[src/rtl/muldiv_unit_pkg.sv]
// Shared RV32M opcode constants and operand-signedness decode for the
// multiply/divide unit.
package muldiv_unit_pkg;

  localparam logic [6:0] OPC_ARI_RTYPE = 7'b0110011;
  localparam logic [6:0] FN7_MULDIV    = 7'b0000001;

  localparam logic [2:0] FNC_MUL    = 3'd0;
  localparam logic [2:0] FNC_MULH   = 3'd1;
  localparam logic [2:0] FNC_MULHSU = 3'd2;
  localparam logic [2:0] FNC_MULHU  = 3'd3;
  localparam logic [2:0] FNC_DIV    = 3'd4;
  localparam logic [2:0] FNC_DIVU   = 3'd5;
  localparam logic [2:0] FNC_REM    = 3'd6;
  localparam logic [2:0] FNC_REMU   = 3'd7;

  function automatic logic op_signed_a(input logic [2:0] f3);
    return (f3 == FNC_MULH) || (f3 == FNC_MULHSU) || (f3 == FNC_DIV) || (f3 == FNC_REM);
  endfunction

  function automatic logic op_signed_b(input logic [2:0] f3);
    return (f3 == FNC_MULH) || (f3 == FNC_DIV) || (f3 == FNC_REM);
  endfunction

endpackage

[src/rtl/muldiv_unit_if.sv]
// Request/response handshake bundle between the execute stage and muldiv_unit.
interface muldiv_unit_if #(parameter int XLEN = 32);
  logic            flush;
  logic            in_valid;
  logic            in_ready;
  logic [2:0]      funct3;
  logic [XLEN-1:0] a;
  logic [XLEN-1:0] b;
  logic            out_valid;
  logic            out_ready;
  logic [XLEN-1:0] result;
  logic            busy;

  modport master (
    output flush, in_valid, funct3, a, b, out_ready,
    input  in_ready, out_valid, result, busy
  );

  modport slave (
    input  flush, in_valid, funct3, a, b, out_ready,
    output in_ready, out_valid, result, busy
  );
endinterface

[src/rtl/muldiv_unit_step.sv]
// One iteration of the shared accumulator: shift-add multiply or
// restoring divide, both operating on unsigned magnitudes.
module muldiv_step #(
  parameter int XLEN = 32
) (
  input  logic              i_is_div,
  input  logic [2*XLEN-1:0] i_acc,
  input  logic [XLEN-1:0]   i_operand,
  output logic [2*XLEN-1:0] o_acc
);
  logic [XLEN:0] w_sum;
  logic [XLEN:0] w_rem_sh;
  logic [XLEN:0] w_diff;

  assign w_sum    = {1'b0, i_acc[2*XLEN-1:XLEN]} + {1'b0, i_operand};
  assign w_rem_sh = i_acc[2*XLEN-1:XLEN-1];
  assign w_diff   = w_rem_sh - {1'b0, i_operand};

  // Divide keeps {remainder, dividend/quotient}; multiply keeps {partial, multiplier}.
  always_comb begin
    o_acc = {1'b0, i_acc[2*XLEN-1:1]};
    if (i_is_div) begin
      if (!w_diff[XLEN]) o_acc = {w_diff[XLEN-1:0], i_acc[XLEN-2:0], 1'b1};
      else               o_acc = {w_rem_sh[XLEN-1:0], i_acc[XLEN-2:0], 1'b0};
    end else if (i_acc[0]) begin
      o_acc = {w_sum, i_acc[XLEN-1:1]};
    end
  end
endmodule

[src/rtl/muldiv_unit.sv]
// Iterative RV32M multiply/divide unit: accepts one op, iterates XLEN
// cycles, sign-fixes, then holds the result until the consumer takes it.
module muldiv_unit #(
  parameter int XLEN = 32
) (
  input  logic        clk,
  input  logic        reset,
  muldiv_unit_if.slave bus
);
  import muldiv_unit_pkg::*;

  localparam int CW = $clog2(XLEN) + 1;
  localparam logic [XLEN-1:0] SMIN = {1'b1, {(XLEN-1){1'b0}}};

  typedef enum logic [1:0] {S_IDLE, S_RUN, S_FIXUP, S_DONE} state_e;

  state_e            r_state, w_state_next;
  logic [2:0]        r_op;
  logic              r_neg_a, r_neg_b;
  logic [XLEN-1:0]   r_mag_b;
  logic [2*XLEN-1:0] r_acc;
  logic [CW-1:0]     r_cnt;
  logic [XLEN-1:0]   r_result;

  logic              w_accept, w_neg_a, w_neg_b, w_div_zero, w_div_ovf, w_fast, w_last;
  logic [XLEN-1:0]   w_mag_a, w_mag_b, w_fast_result, w_quot, w_rem, w_fix_result;
  logic [2*XLEN-1:0] w_step_acc, w_prod;

  assign w_accept   = (r_state == S_IDLE) && bus.in_valid && !bus.flush;
  assign w_neg_a    = bus.a[XLEN-1] && op_signed_a(bus.funct3);
  assign w_neg_b    = bus.b[XLEN-1] && op_signed_b(bus.funct3);
  assign w_mag_a    = w_neg_a ? -bus.a : bus.a;
  assign w_mag_b    = w_neg_b ? -bus.b : bus.b;
  assign w_div_zero = bus.funct3[2] && (bus.b == '0);
  assign w_div_ovf  = ((bus.funct3 == FNC_DIV) || (bus.funct3 == FNC_REM)) &&
                      (bus.a == SMIN) && (bus.b == '1);
  assign w_fast     = w_div_zero || w_div_ovf;
  assign w_last     = (r_cnt == CW'(XLEN - 1));

  // funct3[1] separates REM/REMU from DIV/DIVU among the divide ops.
  always_comb begin
    w_fast_result = '0;
    if (w_div_zero)     w_fast_result = bus.funct3[1] ? bus.a : '1;
    else if (w_div_ovf) w_fast_result = bus.funct3[1] ? '0 : bus.a;
  end

  muldiv_step #(.XLEN(XLEN)) u_step (
    .i_is_div  (r_op[2]),
    .i_acc     (r_acc),
    .i_operand (r_mag_b),
    .o_acc     (w_step_acc)
  );

  assign w_prod = (r_neg_a ^ r_neg_b) ? -r_acc : r_acc;
  assign w_quot = (r_neg_a ^ r_neg_b) ? -r_acc[XLEN-1:0] : r_acc[XLEN-1:0];
  assign w_rem  = r_neg_a ? -r_acc[2*XLEN-1:XLEN] : r_acc[2*XLEN-1:XLEN];

  always_comb begin
    case (r_op)
      FNC_MUL:                       w_fix_result = w_prod[XLEN-1:0];
      FNC_MULH, FNC_MULHSU, FNC_MULHU: w_fix_result = w_prod[2*XLEN-1:XLEN];
      FNC_DIV, FNC_DIVU:             w_fix_result = w_quot;
      default:                       w_fix_result = w_rem;
    endcase
  end

  always_ff @(posedge clk) begin
    if (reset) r_state <= S_IDLE;
    else       r_state <= w_state_next;
  end

  always_comb begin
    w_state_next = r_state;
    if (bus.flush) begin
      w_state_next = S_IDLE;
    end else begin
      case (r_state)
        S_IDLE:  if (w_accept) w_state_next = w_fast ? S_DONE : S_RUN;
        S_RUN:   if (w_last) w_state_next = S_FIXUP;
        S_FIXUP: w_state_next = S_DONE;
        S_DONE:  if (bus.out_ready) w_state_next = S_IDLE;
        default: w_state_next = S_IDLE;
      endcase
    end
  end

  always_comb begin
    bus.in_ready  = (r_state == S_IDLE);
    bus.busy      = (r_state != S_IDLE);
    bus.out_valid = (r_state == S_DONE);
    bus.result    = r_result;
  end

  always_ff @(posedge clk) begin
    if (reset) begin
      r_op     <= '0;
      r_neg_a  <= 1'b0;
      r_neg_b  <= 1'b0;
      r_mag_b  <= '0;
      r_acc    <= '0;
      r_cnt    <= '0;
      r_result <= '0;
    end else begin
      if (w_accept) begin
        r_op    <= bus.funct3;
        r_neg_a <= w_neg_a;
        r_neg_b <= w_neg_b;
        r_mag_b <= w_mag_b;
        r_acc   <= {{XLEN{1'b0}}, w_mag_a};
        r_cnt   <= '0;
        if (w_fast) r_result <= w_fast_result;
      end
      if (r_state == S_RUN) begin
        r_acc <= w_step_acc;
        r_cnt <= r_cnt + CW'(1);
      end
      if (r_state == S_FIXUP && !bus.flush) r_result <= w_fix_result;
    end
  end
endmodule

[src/flat_wrapper.sv]
// flat-port wrapper written by rule: the top's interface ports become plain ports
module muldiv_unit_flat import muldiv_unit_pkg::*;
#(
  parameter int XLEN = 32
)
  (clk, reset, bus_flush, bus_in_valid, bus_funct3, bus_a, bus_b, bus_out_ready, bus_in_ready, bus_out_valid, bus_result, bus_busy);
  muldiv_unit_if #(.XLEN(XLEN)) bus_i ();
  input  logic clk;
  input  logic reset;
  input wire logic [$bits(bus_i.flush)-1:0] bus_flush;
  input wire logic [$bits(bus_i.in_valid)-1:0] bus_in_valid;
  input wire logic [$bits(bus_i.funct3)-1:0] bus_funct3;
  input wire logic [$bits(bus_i.a)-1:0] bus_a;
  input wire logic [$bits(bus_i.b)-1:0] bus_b;
  input wire logic [$bits(bus_i.out_ready)-1:0] bus_out_ready;
  output wire logic [$bits(bus_i.in_ready)-1:0] bus_in_ready;
  output wire logic [$bits(bus_i.out_valid)-1:0] bus_out_valid;
  output wire logic [$bits(bus_i.result)-1:0] bus_result;
  output wire logic [$bits(bus_i.busy)-1:0] bus_busy;
  assign bus_i.flush = bus_flush;
  assign bus_i.in_valid = bus_in_valid;
  assign bus_i.funct3 = bus_funct3;
  assign bus_i.a = bus_a;
  assign bus_i.b = bus_b;
  assign bus_i.out_ready = bus_out_ready;
  assign bus_in_ready = bus_i.in_ready;
  assign bus_out_valid = bus_i.out_valid;
  assign bus_result = bus_i.result;
  assign bus_busy = bus_i.busy;
  muldiv_unit #(.XLEN(XLEN)) u_core (.clk(clk), .reset(reset), .bus(bus_i));
endmodule
[config.mk]
export PLATFORM = ihp-sg13g2
export DESIGN_NAME = muldiv_unit_flat
export DESIGN_NICKNAME = d
export VERILOG_FILES = /design/src/rtl/muldiv_unit_pkg.sv /design/src/rtl/muldiv_unit_if.sv /design/src/rtl/muldiv_unit_step.sv /design/src/rtl/muldiv_unit.sv /design/src/flat_wrapper.sv
export SDC_FILE = /design/constraint.sdc
export NUM_CORES = 1
export LEC_CHECK = 0
export CAP_MARGIN = 30
export CORE_MARGIN = 18
export CORE_UTILIZATION = 65
export DETAILED_ROUTE_END_ITERATION = 8
export DONT_BUFFER_PORTS = 1
export PLACE_DENSITY = 0.82
export SYNTH_ARGS = -nofsm -noshare
export SYNTH_HDL_FRONTEND = slang
export SYNTH_SLANG_ARGS = --single-unit
[constraint.sdc]
create_clock -name clk -period 7.3 [get_ports clk]
set_clock_uncertainty 0.1 [all_clocks]
set_input_delay 0.365 -clock clk [delete_from_list [all_inputs] [get_ports clk]]
set_output_delay 0.365 -clock clk [all_outputs]
set_load 0.02 [all_outputs]
==> metrics, run 1 <==
gate count after technology mapping approximately 2200; worst reg2reg path depth 15; Via density between 6 and 7; post-detailed-route wirelength per cell roughly 28 um; count of state elements after synthesis 141; transition time at the pin with the least slew margin ~0.56 ns; number of max-fanout violations in the final report 1; aggregate global routing overflow 0; worst setup slack for register-to-register paths a little under 4 ns; required time reported for the critical path endpoint 7.44 ns; part of the total power dissipated in combinational logic 0.128; part of the cycle the worst path needs 0.466; inserted tap cell count 0; Netlist Area Pre-Place around 27000 um2; unrepaired setup endpoints after global routing false; worst slew margin relative to its limit 0.776; count of buffers inserted at the top-level ports 0; Reg-to-Reg Start u_core.r_acc[32]; hold-critical path endpoint u_core.r_acc[50]; total wirelength of the detailed-routed design around 64000 um; Rows 54; clock period minus final worst setup slack between 3 and 4 ns; Worst EP arrival between 3 and 4 ns; share of the yosys chip area belonging to registers 0.252; Max Root-Sink Buffers 3; CTS H-Tree Depth 5; via count of the first global-routing pass roughly 15000; outcome finished, violations left; cell types occupying the most area after synthesis dfrbpq_1, xnor2_1, nor2_1, o21ai_1, buf_1; Worst Hold Launch reset; total power per unit cell area ~84 nW/um2; type of the tightest min-delay check primary input to flop; DR pass1 iterations 5; antenna violations before repair 0; net switching power between 0.5 and 0.6 mW; post-synth cell types 38; remaining antenna violation count after routing 0; most numerous cell types in the synthesized netlist nor2_1, buf_1, nand2_1, o21ai_1, xnor2_1; final setup vio count 0; number of warnings printed during yosys synthesis 1; CP Launch Type flop; HPWL after DPL roughly 50000 um; floorplan die area slightly below 60000 um2; effective utilization at floorplan 0.655; cell taking the most area after synthesis dfrbpq_1; via count 15600; Clock Root Buffer buf_8; synth-to-layout area growth 4.24%; Worst Setup SP u_core.r_acc[32]; Total Negative Setup Slacks 0 ns; post_cts resized 0; Synth Area per Inst 12.2 um2; failing checks negative hold slack, max-fanout violations; setup fix buffers added after clock tree synthesis 0; # hold bufs at CTS 6; capture instance of the worst register-to-register path u_core.r_acc[62]; number of top-level design ports 107; number of buffers created by CTS 49; chip height around 240 um; latest clock arrival within the worst-skew pair roughly 0.38 ns; largest net degree at the start of global routing 84; WS Path Type flop to flop; clock tree from TritonCTS done; gr usage total 0.144; clock share of power 0.408; TritonCTS Sinks about 140; Chip Width 241 um; Pins Over Slew Limit 0; leakage power summed over all cells roughly 970 nW; FMAX 0.294 GHz; Core Footprint about 42000 um2; Net Sw Frac 0.225; drt initial violations 1400; Critical Path Slowest Stage Cell a221oi_1; hold slack final -0.0316 ns; first-pass GRT wire length around 100000 um; final-report hold violation count 18; final net count around 2400; cell with the most instances after synthesis nor2_1; design internal power 1.86 mW; crit-path max cell delay between 0.4 and 0.5 ns; share of the synthesized area in the top cell type 0.252; largest vdd supply drop ~3.7 mV; number of remaining DRC errors 0; clock transition at the registers of the reported paths about 0.030 ns; utilization after layout 0.683; number of stages on the worst hold path 1; Cell Chain, Critical Path buf_1 -> a22oi_1 -> or4_1 -> a21oi_2 -> a221oi_1 -> a21oi_2 -> o21ai_1 -> nand3_1 -> a221oi_1 -> o21ai_1 -> nand3_1 -> nand4_1 -> a22oi_1 -> mux2_1 -> a21oi_1; final weighted congestion in routability-driven placement approximately 0.56; crit-path max FO 8; share of total power in sequential cells 0.464; most used flip-flop cell after synthesis dfrbpq_1; diodes inserted 0; fraction of final layout cells with drive strength greater than 1 0.0326; max capacitance violation total 0; type of destination of the critical path flop
-- cells in the final DEF, fill, tap and decap left out, types with 11 or more instances in the layout --
| cell type | Yosys | layout |
|---|---|---|
| a21o_1 | 22 | 22 |
| a21oi_1 | 159 | 159 |
| a21oi_2 | 11 | 11 |
| a221oi_1 | 64 | 64 |
| a22oi_1 | 63 | 63 |
| and2_1 | 33 | 33 |
| buf_1 | 241 | 173 |
| buf_16 | 4 | 16 |
| buf_8 | 6 | 33 |
| dfrbpq_1 | 141 | 141 |
| inv_1 | 76 | 89 |
| mux2_1 | 29 | 29 |
| nand2_1 | 215 | 215 |
| nand2b_1 | 43 | 43 |
| nand3_1 | 42 | 42 |
| nand3b_1 | 16 | 16 |
| nand4_1 | 30 | 30 |
| nor2_1 | 291 | 291 |
| nor2b_1 | 31 | 31 |
| nor3_1 | 88 | 88 |
| nor4_1 | 19 | 19 |
| o21ai_1 | 215 | 215 |
| or2_1 | 21 | 21 |
| tiehi | 1 | 141 |
| xnor2_1 | 211 | 211 |
| xor2_1 | 55 | 55 |
-- stage by stage --
step                instance area [um2]  instances  power (mW)  setup WS [ns]
floorplan                         28400       2380        1.38           4.68
global placement                  26900       2234        1.41           3.90
detailed placement                26900       2234        1.42           3.73
CTS                               28500       2302        2.38           4.03
global route                      28600       2304        2.47           3.72
finish                            28600       2304        2.40           3.90
-- final cells by class --
cell class | count | area (um2)
Multi-Input combinational cell | 1703 | 17300
Fill cell | 2137 | 13300
Sequential cell | 141 | 6910
Clock buffer | 49 | 1500
Timing Repair Buffer | 180 | 1370
Tie cell | 141 | 1020
Inverter | 77 | 421
Clock inverter | 13 | 70.8
-- per-layer routing --
layer   global-route usage  routed length, um  share of wire
Metal2               0.349              29800           0.46
Metal3               0.230              28900           0.45
Metal4              0.0129               5560          0.086
Metal5                   0                138         0.0021
-- cell families (layout without fill, tap and decap cells) --
group | after synthesis | count (layout) | synth area share
buffers and inverters | 395 | 319 | 0.118
flip-flops | 141 | 141 | 0.252
XOR/XNOR | 266 | 266 | 0.141
multiplexers | 29 | 29 | 0.0192
AND/OR/NAND/NOR | 874 | 874 | 0.271
other | 1 | 141 | 0.000265
AO/OA/AOI/OAI | 534 | 534 | 0.199
-- state kept, by name (all words and copies together), names as in the netlist --
register / flops
u_core.r_state: 2
u_core.r_op: 3
u_core.r_mag_b: 32
u_core.bus.result: 32
u_core.r_neg_b: 1
u_core.r_acc: 64
u_core.r_cnt: 6
u_core.r_neg_a: 1
-- worst max-delay path by stage --
stage / to / slack, ns / cells after the start
2_1_floorplan: u_core.bus.result[11] / 4.68 / 21
4_1_cts: u_core.r_acc[62] / 4.03 / 15
5_1_grt: u_core.r_acc[45] / 3.72 / 15
6_report: u_core.r_acc[62] / 3.90 / 15
3_3_place_gp: u_core.bus.result[27] / 3.90 / 17
3_5_place_dp: u_core.bus.result[29] / 3.73 / 17
-- power by group through the flow --
stage               Combinational, mW  Clock (mW)  Sequential, mW
finish                          0.308       0.978            1.11
global route                    0.336        1.02            1.12
floorplan                       0.282           0            1.09
CTS                             0.299       0.971            1.11
global placement                0.286           0            1.12
detailed placement              0.294           0            1.12
-- critical path: cells and delay by family (launching register included) --
| kind | cells | cell delay [ns] |
|---|---|---|
| multiplexers | 1 | 0.21 |
| flip-flops | 1 | 0.25 |
| buffers and inverters | 1 | 0.16 |
| AO/OA/AOI/OAI | 9 | 1.86 |
| AND/OR/NAND/NOR | 4 | 0.70 |
Note: power is estimated with default switching activity, not from simulation.
==> inputs of run 2 (changes only) <==
--- a/config.mk
+++ b/config.mk
@@ -7,10 +7,10 @@
 export LEC_CHECK = 0
 export CAP_MARGIN = 30
 export CORE_MARGIN = 18
-export CORE_UTILIZATION = 65
+export CORE_UTILIZATION = 60
 export DETAILED_ROUTE_END_ITERATION = 8
 export DONT_BUFFER_PORTS = 1
-export PLACE_DENSITY = 0.82
+export PLACE_DENSITY = 0.8
 export SYNTH_ARGS = -nofsm -noshare
 export SYNTH_HDL_FRONTEND = slang
 export SYNTH_SLANG_ARGS = --single-unit
==> constraint.sdc (replaced) <==
create_clock -name clk -period 3.1 [get_ports clk]
set_clock_uncertainty 0.1 [all_clocks]
set_input_delay 0.155 -clock clk [delete_from_list [all_inputs] [get_ports clk]]
set_output_delay 0.155 -clock clk [all_outputs]
set_load 0.02 [all_outputs]
==> run 2 against run 1 <==
Effect of this change:
- the flow finishes with violations (max-fanout violations)
- setup slack worse by 3.7 ns
- die area is 7.1% higher
- cell count grew 4.9%
- total power increased by 140%
- utilization down 1.6 points
- sequential power increased by 140%
- clock power increased by 130%
- hold slack gained 0.053 ns
- sequential share of layout area is 1.2 points lower
- first-iteration DRC count rose by 11%
- critical path type unchanged
- critical endpoint is now u_core.bus.result[3]
- largest power group unchanged
==> metrics, run 2 (synthesized netlist as in run 1, its figures left out) <==
TritonCTS Sinks 141 (unchanged); Largest Register u_core.r_acc; clock tree from TritonCTS done; failing checks max-fanout violations; Largest register FFs 64 (unchanged); leakage power summed over all cells 1100 nW (+14%); DR pass1 iterations 5 (unchanged); floorplan die area 62300 um2 (+7.1%); Cell Chain, Critical Path or4_1 -> nor4_2 -> nand3b_1 -> nor4_2 -> nand3_1 -> nor3_1 -> nand3b_1 -> buf_1 -> buf_1 -> o21ai_1 -> xnor2_1 -> a221oi_1 -> a21oi_1; worst slew margin relative to its limit 0.720 (-0.0563); remaining antenna violation count after routing 0 (unchanged); count of buffering cells on the critical path with inverters included 2 (+1); fraction of final layout cells with drive strength greater than 1 0.0347 (+0.00219); antenna violations before repair 0 (unchanged); Chip Width 250 um (+3.5%); number of buffers created by CTS 49 (unchanged); Metal3 routed wirelength 30400 um (+5.3%); unrepaired setup endpoints after global routing false; commonest cells after routing, fill and taps aside nor2_1, o21ai_1, nand2_1; first-pass GRT wire length 105000 um (+5.6%); inserted tap cell count 0 (unchanged); Reg-to-Reg Start u_core.r_acc[1]; final-report hold violation count 0 (-18); Worst Hold Launch bus_funct3[1]; aggregate global routing overflow 0 (unchanged); type of destination of the critical path flop; required time reported for the critical path endpoint 3.25 ns (-4.19 ns); total power per unit cell area 190 nW/um2 (+130%); number of top-level design ports 107 (unchanged); via count 16400 (+4.7%); largest net degree at the start of global routing 89 (+6.0%); number of max-fanout violations in the final report 1 (unchanged); clock period minus final worst setup slack 2.89 ns (-0.512 ns); Worst Setup SP u_core.r_acc[1]; clock transition at the registers of the reported paths 0.03 ns (about the same); latest clock arrival within the worst-skew pair 0.38 ns (about the same); Tot Pwr 5.72 mW (+140%); diodes inserted 0 (unchanged); Rows 56 (+3.7%); Critical Path Slowest Stage Cell nand3b_1; largest vdd supply drop 4.88 mV (+33%); final weighted congestion in routability-driven placement 0.550 (-2.1%); part of the cycle the worst path needs 0.931 (+0.466); post-detailed-route wirelength per cell 28.6 um (+2.1%); synth-to-layout area growth 9.76%; Metal4 wire len 6880 um (+24%); gr usage total 0.143 (-0.00147); max capacitance violation total 0 (unchanged); chip height 250 um (+3.5%); Via density 6.77 (-0.24%); CP Launch Type flop; final net count 2479 (+4.8%); Core Footprint 45100 um2 (+7.8%); HPWL after DPL 51400 um (+2.7%); via count of the first global-routing pass 15200 (+4.0%); number of remaining DRC errors 0 (unchanged); transition time at the pin with the least slew margin 0.702 ns (+0.141 ns); count of buffers inserted at the top-level ports 0 (unchanged); type of the tightest min-delay check primary input to flop; effective utilization at floorplan 0.607 (-0.0476); drt initial violations 1554 (+11%); Max Root-Sink Buffers 3 (unchanged); filler-free cell count of the finished design 2418 (+4.9%); FMAX 0.346 GHz (+18%); WS Path Type flop to flop; final setup vio count 0 (unchanged); Clock Root Buffer buf_8; Worst EP arrival 3.03 ns (-0.51 ns); Pins Over Slew Limit 0 (unchanged); most common library cell in the layout ignoring fill and taps nor2_1; CTS H-Tree Depth 5 (unchanged); total wirelength of the detailed-routed design 69100 um (+7.2%); Total Negative Setup Slacks 0 ns (unchanged); kind of cell adding the most delay to the critical path simple AND/OR/NAND/NOR gates; outcome finished, violations left; Cell Count Post-Placement 2258 (+1.1%); crit-path max FO 6 (-2); crit-path max cell delay 0.27 ns (-0.22 ns); WL Metal2 31600 um (+5.8%)
[run 2: report_power, final]
part           switching (mW)  total, mW  internal (mW)
clock                   0.729       2.27           1.54
combinational           0.483      0.828          0.345
sequential             0.0742       2.62           2.55
[run 2: through the flow]
stage	utilization	hold WS, ns	worst slack, ns	cell area [um2]
finish	0.667	0.0215	0.213	30100
floorplan	-	0.161	0.491	28400
global placement	0.600	0.159	0.242	27100
global route	0.667	0.0239	0.00660	30100
detailed placement	0.600	0.156	0.164	27100
CTS	0.663	0.000500	0.112	29900
[run 2: worst paths after layout]
path,endpoint,slack (ns),cells past startpoint
max,u_core.bus.result[3],0.21,13
min,u_core.bus.result[1],0.02,3
max reg2reg,u_core.bus.result[3],0.21,13
min reg2reg,u_core.r_cnt[2],0.22,2
[run 2: final cells by class]
type	instances	area, um2
inverter	77	421
timing repair buffer	294	2880
fill	2294	15000
multi-input combinational	1703	17300
clock buffer	49	1500
tie	141	1020
clock inverter	13	70.8
sequential	141	6910
[run 2: what timing repair did]
action / 4_1_cts / 5_1_grt
setup buffers: 0 / 3
gates resized for setup: 0 / 2
hold buffers: 78 / 0
hold endpoints to repair: 111 / 0
setup endpoints to repair: 0 / 14
[run 2: worst min-delay path: stages]
cell,delay [ns]
a21oi_1,0.06
a221oi_1,0.13
a21oi_1,0.08
[run 2: per-layer routing]
| metal | share of wire | GRT usage | vias to the layer above |
|---|---|---|---|
| Metal5 | 0.0024 | 0 | - |
| Metal4 | 0.10 | 0.0127 | 28 |
| Metal3 | 0.44 | 0.221 | 1048 |
| Metal2 | 0.46 | 0.353 | 7523 |
| Metal1 | - | - | 7777 |
==> inputs of run 3 (changes only) <==
--- a/config.mk
+++ b/config.mk
@@ -7,10 +7,9 @@
 export LEC_CHECK = 0
 export CAP_MARGIN = 30
 export CORE_MARGIN = 18
-export CORE_UTILIZATION = 60
+export CORE_UTILIZATION = 35
 export DETAILED_ROUTE_END_ITERATION = 8
 export DONT_BUFFER_PORTS = 1
-export PLACE_DENSITY = 0.8
 export SYNTH_ARGS = -nofsm -noshare
 export SYNTH_HDL_FRONTEND = slang
 export SYNTH_SLANG_ARGS = --single-unit
==> run 3 against run 2 <==
Effect of this change:
- the run still ends with max-fanout violations unresolved
- die area rose by 60%
- non-clock buffer count fell by 21
- sequential power barely moved
- combinational power fell by 2.9%
- register-to-register slack got worse by 0.04 ns
- largest power group is now the clock network
- cell count fell by 0.87%
- cell area rose by 1.4%
- first-iteration DRC count fell by 21%
- count of clock-buffer cells in the layout did not move
- utilization fell by 27 points
- via count fell by 3.7%
- hold slack got worse by 0.010 ns
- critical endpoint is now u_core.bus.result[31]
==> metrics, run 3 (synthesized netlist as in run 1, its figures left out) <==
floorplan die area 99700 um2 (+60%); HPWL after DPL 55800 um (+8.5%); post-detailed-route wirelength per cell 30.7 um (+7.5%); CP Launch Type flop; remaining antenna violation count after routing 0 (unchanged); fraction of final layout cells with drive strength greater than 1 0.0346 (-0.000113); Worst EP arrival 2.98 ns (-0.05 ns); FMAX 0.342 GHz (-1.2%); post-route worst setup slack 0.178 ns (-0.0352 ns); DR pass1 iterations 5 (unchanged); Tot Pwr 6.60 mW (+15%); kind of cell adding the most delay to the critical path simple AND/OR/NAND/NOR gates; number of top-level design ports 107 (unchanged); total power per unit cell area 217 nW/um2 (+14%); Clock Root Buffer buf_16; total wirelength of the detailed-routed design 73600 um (+6.6%); Core Footprint 77100 um2 (+71%); clock period minus final worst setup slack 2.92 ns (+0.0352 ns); worst slew margin relative to its limit 0.750 (+0.0302); final setup vio count 0 (unchanged); number of buffers created by CTS 49 (unchanged); Rows 73 (+30%); CTS H-Tree Depth 5 (unchanged); area of all placed cells without fillers 30500 um2 (+1.4%); via count of the first global-routing pass 15400 (+0.91%); instance area at placement 27100 um2 (+0.11%); via count 15800 (-3.7%); number of filler instances in the final layout 4959 (+120%); part of the cycle the worst path needs 0.943 (+0.0114); CP dominant cell by count or4_1; hold slack final 0.0113 ns (-0.0102 ns); inserted tap cell count 0 (unchanged); chip height 316 um (+26%); number of max-fanout violations in the final report 1 (unchanged); count of buffers inserted at the top-level ports 0 (unchanged); largest net degree at the start of global routing 33 (-63%); count of buffering cells on the critical path with inverters included 1 (-1); utilization after layout 0.395 (-0.271); drt initial violations 1227 (-21%); first-pass GRT wire length 109000 um (+4.0%); sequential cell area 6910 um2 (unchanged); Critical Path Slowest Stage Cell or4_1; max capacitance violation total 0 (unchanged); Via density 6.58 (-2.8%); transition time at the pin with the least slew margin 0.626 ns (-0.0758 ns); filler-free cell count of the finished design 2397 (-0.87%); most common library cell in the layout ignoring fill and taps nor2_1; clock transition at the registers of the reported paths 0.02 ns (about the same); Max Root-Sink Buffers 3 (unchanged); leakage power summed over all cells 3050 nW (+180%); type of the tightest min-delay check primary input to flop; antenna violations before repair 0 (unchanged); final weighted congestion in routability-driven placement 0.536 (-2.5%); commonest cells after routing, fill and taps aside nor2_1, o21ai_1, nand2_1; Chip Width 316 um (+26%); crit-path max FO 7 (+1); clock tree from TritonCTS done; failing checks max-fanout violations; latest clock arrival within the worst-skew pair 0.30 ns (-0.08 ns); worst setup slack for register-to-register paths 0.18 ns (-0.04 ns); largest vdd supply drop 3.94 mV (-19%); number of remaining DRC errors 0 (unchanged); WS Path Type flop to flop; crit-path max cell delay 0.30 ns (+0.03 ns); Cell Count Post-Placement 2261 (+0.13%); Total Negative Setup Slacks 0 ns (unchanged); required time reported for the critical path endpoint 3.16 ns (-0.09 ns); Cell Chain, Critical Path buf_1 -> or4_1 -> or4_1 -> or3_1 -> or2_1 -> or4_1 -> or4_1 -> nor3_2 -> and2_1 -> a21oi_1 -> xnor2_1 -> o21ai_1 -> nand3_1 -> a21oi_1; aggregate global routing overflow 0 (unchanged); gr usage total 0.0944 (-0.0485); diodes inserted 0 (unchanged); outcome finished, violations left; Worst Setup SP u_core.r_acc[34]; final-report hold violation count 0 (unchanged); Largest Register u_core.r_acc; Worst Hold Launch reset; post-placement setup slack -0.122 ns (-0.286 ns); Reg-to-Reg Start u_core.r_acc[34]; combined area of the multi-input logic cells 17300 um2 (unchanged); Largest register FFs 64 (unchanged); Pins Over Slew Limit 0 (unchanged); synth-to-layout area growth 11.2%; final net count 2458 (-0.85%); TritonCTS Sinks 141 (unchanged); effective utilization at floorplan 0.355 (-0.252); type of destination of the critical path flop
## run 3: cell count changes in the layout (fill, tap and decap cells not counted), sizes merged
cell	before	now
buf	265	263
dlygate4sd3	78	59
## run 3: what timing repair did
| action | CTS | global route |
|---|---|---|
| setup endpoints to repair | 0 | 24 |
| gates resized for setup | 0 | 1 |
| hold endpoints to repair | 58 | 0 |
| setup buffers | 0 | 4 |
| hold buffers | 59 | 0 |
## run 3: worst reg2reg max path, stage by stage (launching register included)
cell and delay (ns):
dfrbpq_1 0.23, buf_1 0.12, or4_1 0.30, or4_1 0.28, or3_1 0.21, or2_1 0.19, or4_1 0.26, or4_1 0.27
nor3_2 0.16, and2_1 0.15, a21oi_1 0.08, xnor2_1 0.12, o21ai_1 0.10, nand3_1 0.11, a21oi_1 0.09
## run 3: layout make-up
type | instances | share of cell area
clock buffer | 49 | 0.0729
clock inverter | 13 | 0.00232
inverter | 77 | 0.0138
multi-input combinational | 1703 | 0.567
sequential | 141 | 0.227
tie | 141 | 0.0336
timing repair buffer | 273 | 0.0841
## run 3: power by group
part	switching, mW	internal [mW]
sequential	0.0742	2.55
clock	0.872	2.30
combinational	0.473	0.330
total	1.42	5.18
## run 3: path summary, 6_finish.rpt
path                                end  cells past startpoint
setup / recovery  u_core.bus.result[31]                     14
hold / removal         u_core.r_acc[59]                      3
setup reg to reg  u_core.bus.result[31]                     14
hold reg to reg         u_core.r_cnt[2]                      2
## run 3: layer usage
metal	track usage	routed length (um)	part of all wire
Metal5	0.000104	125	0.0017
Metal4	0.00484	4230	0.057
Metal2	0.213	33900	0.46
Metal3	0.164	35300	0.48
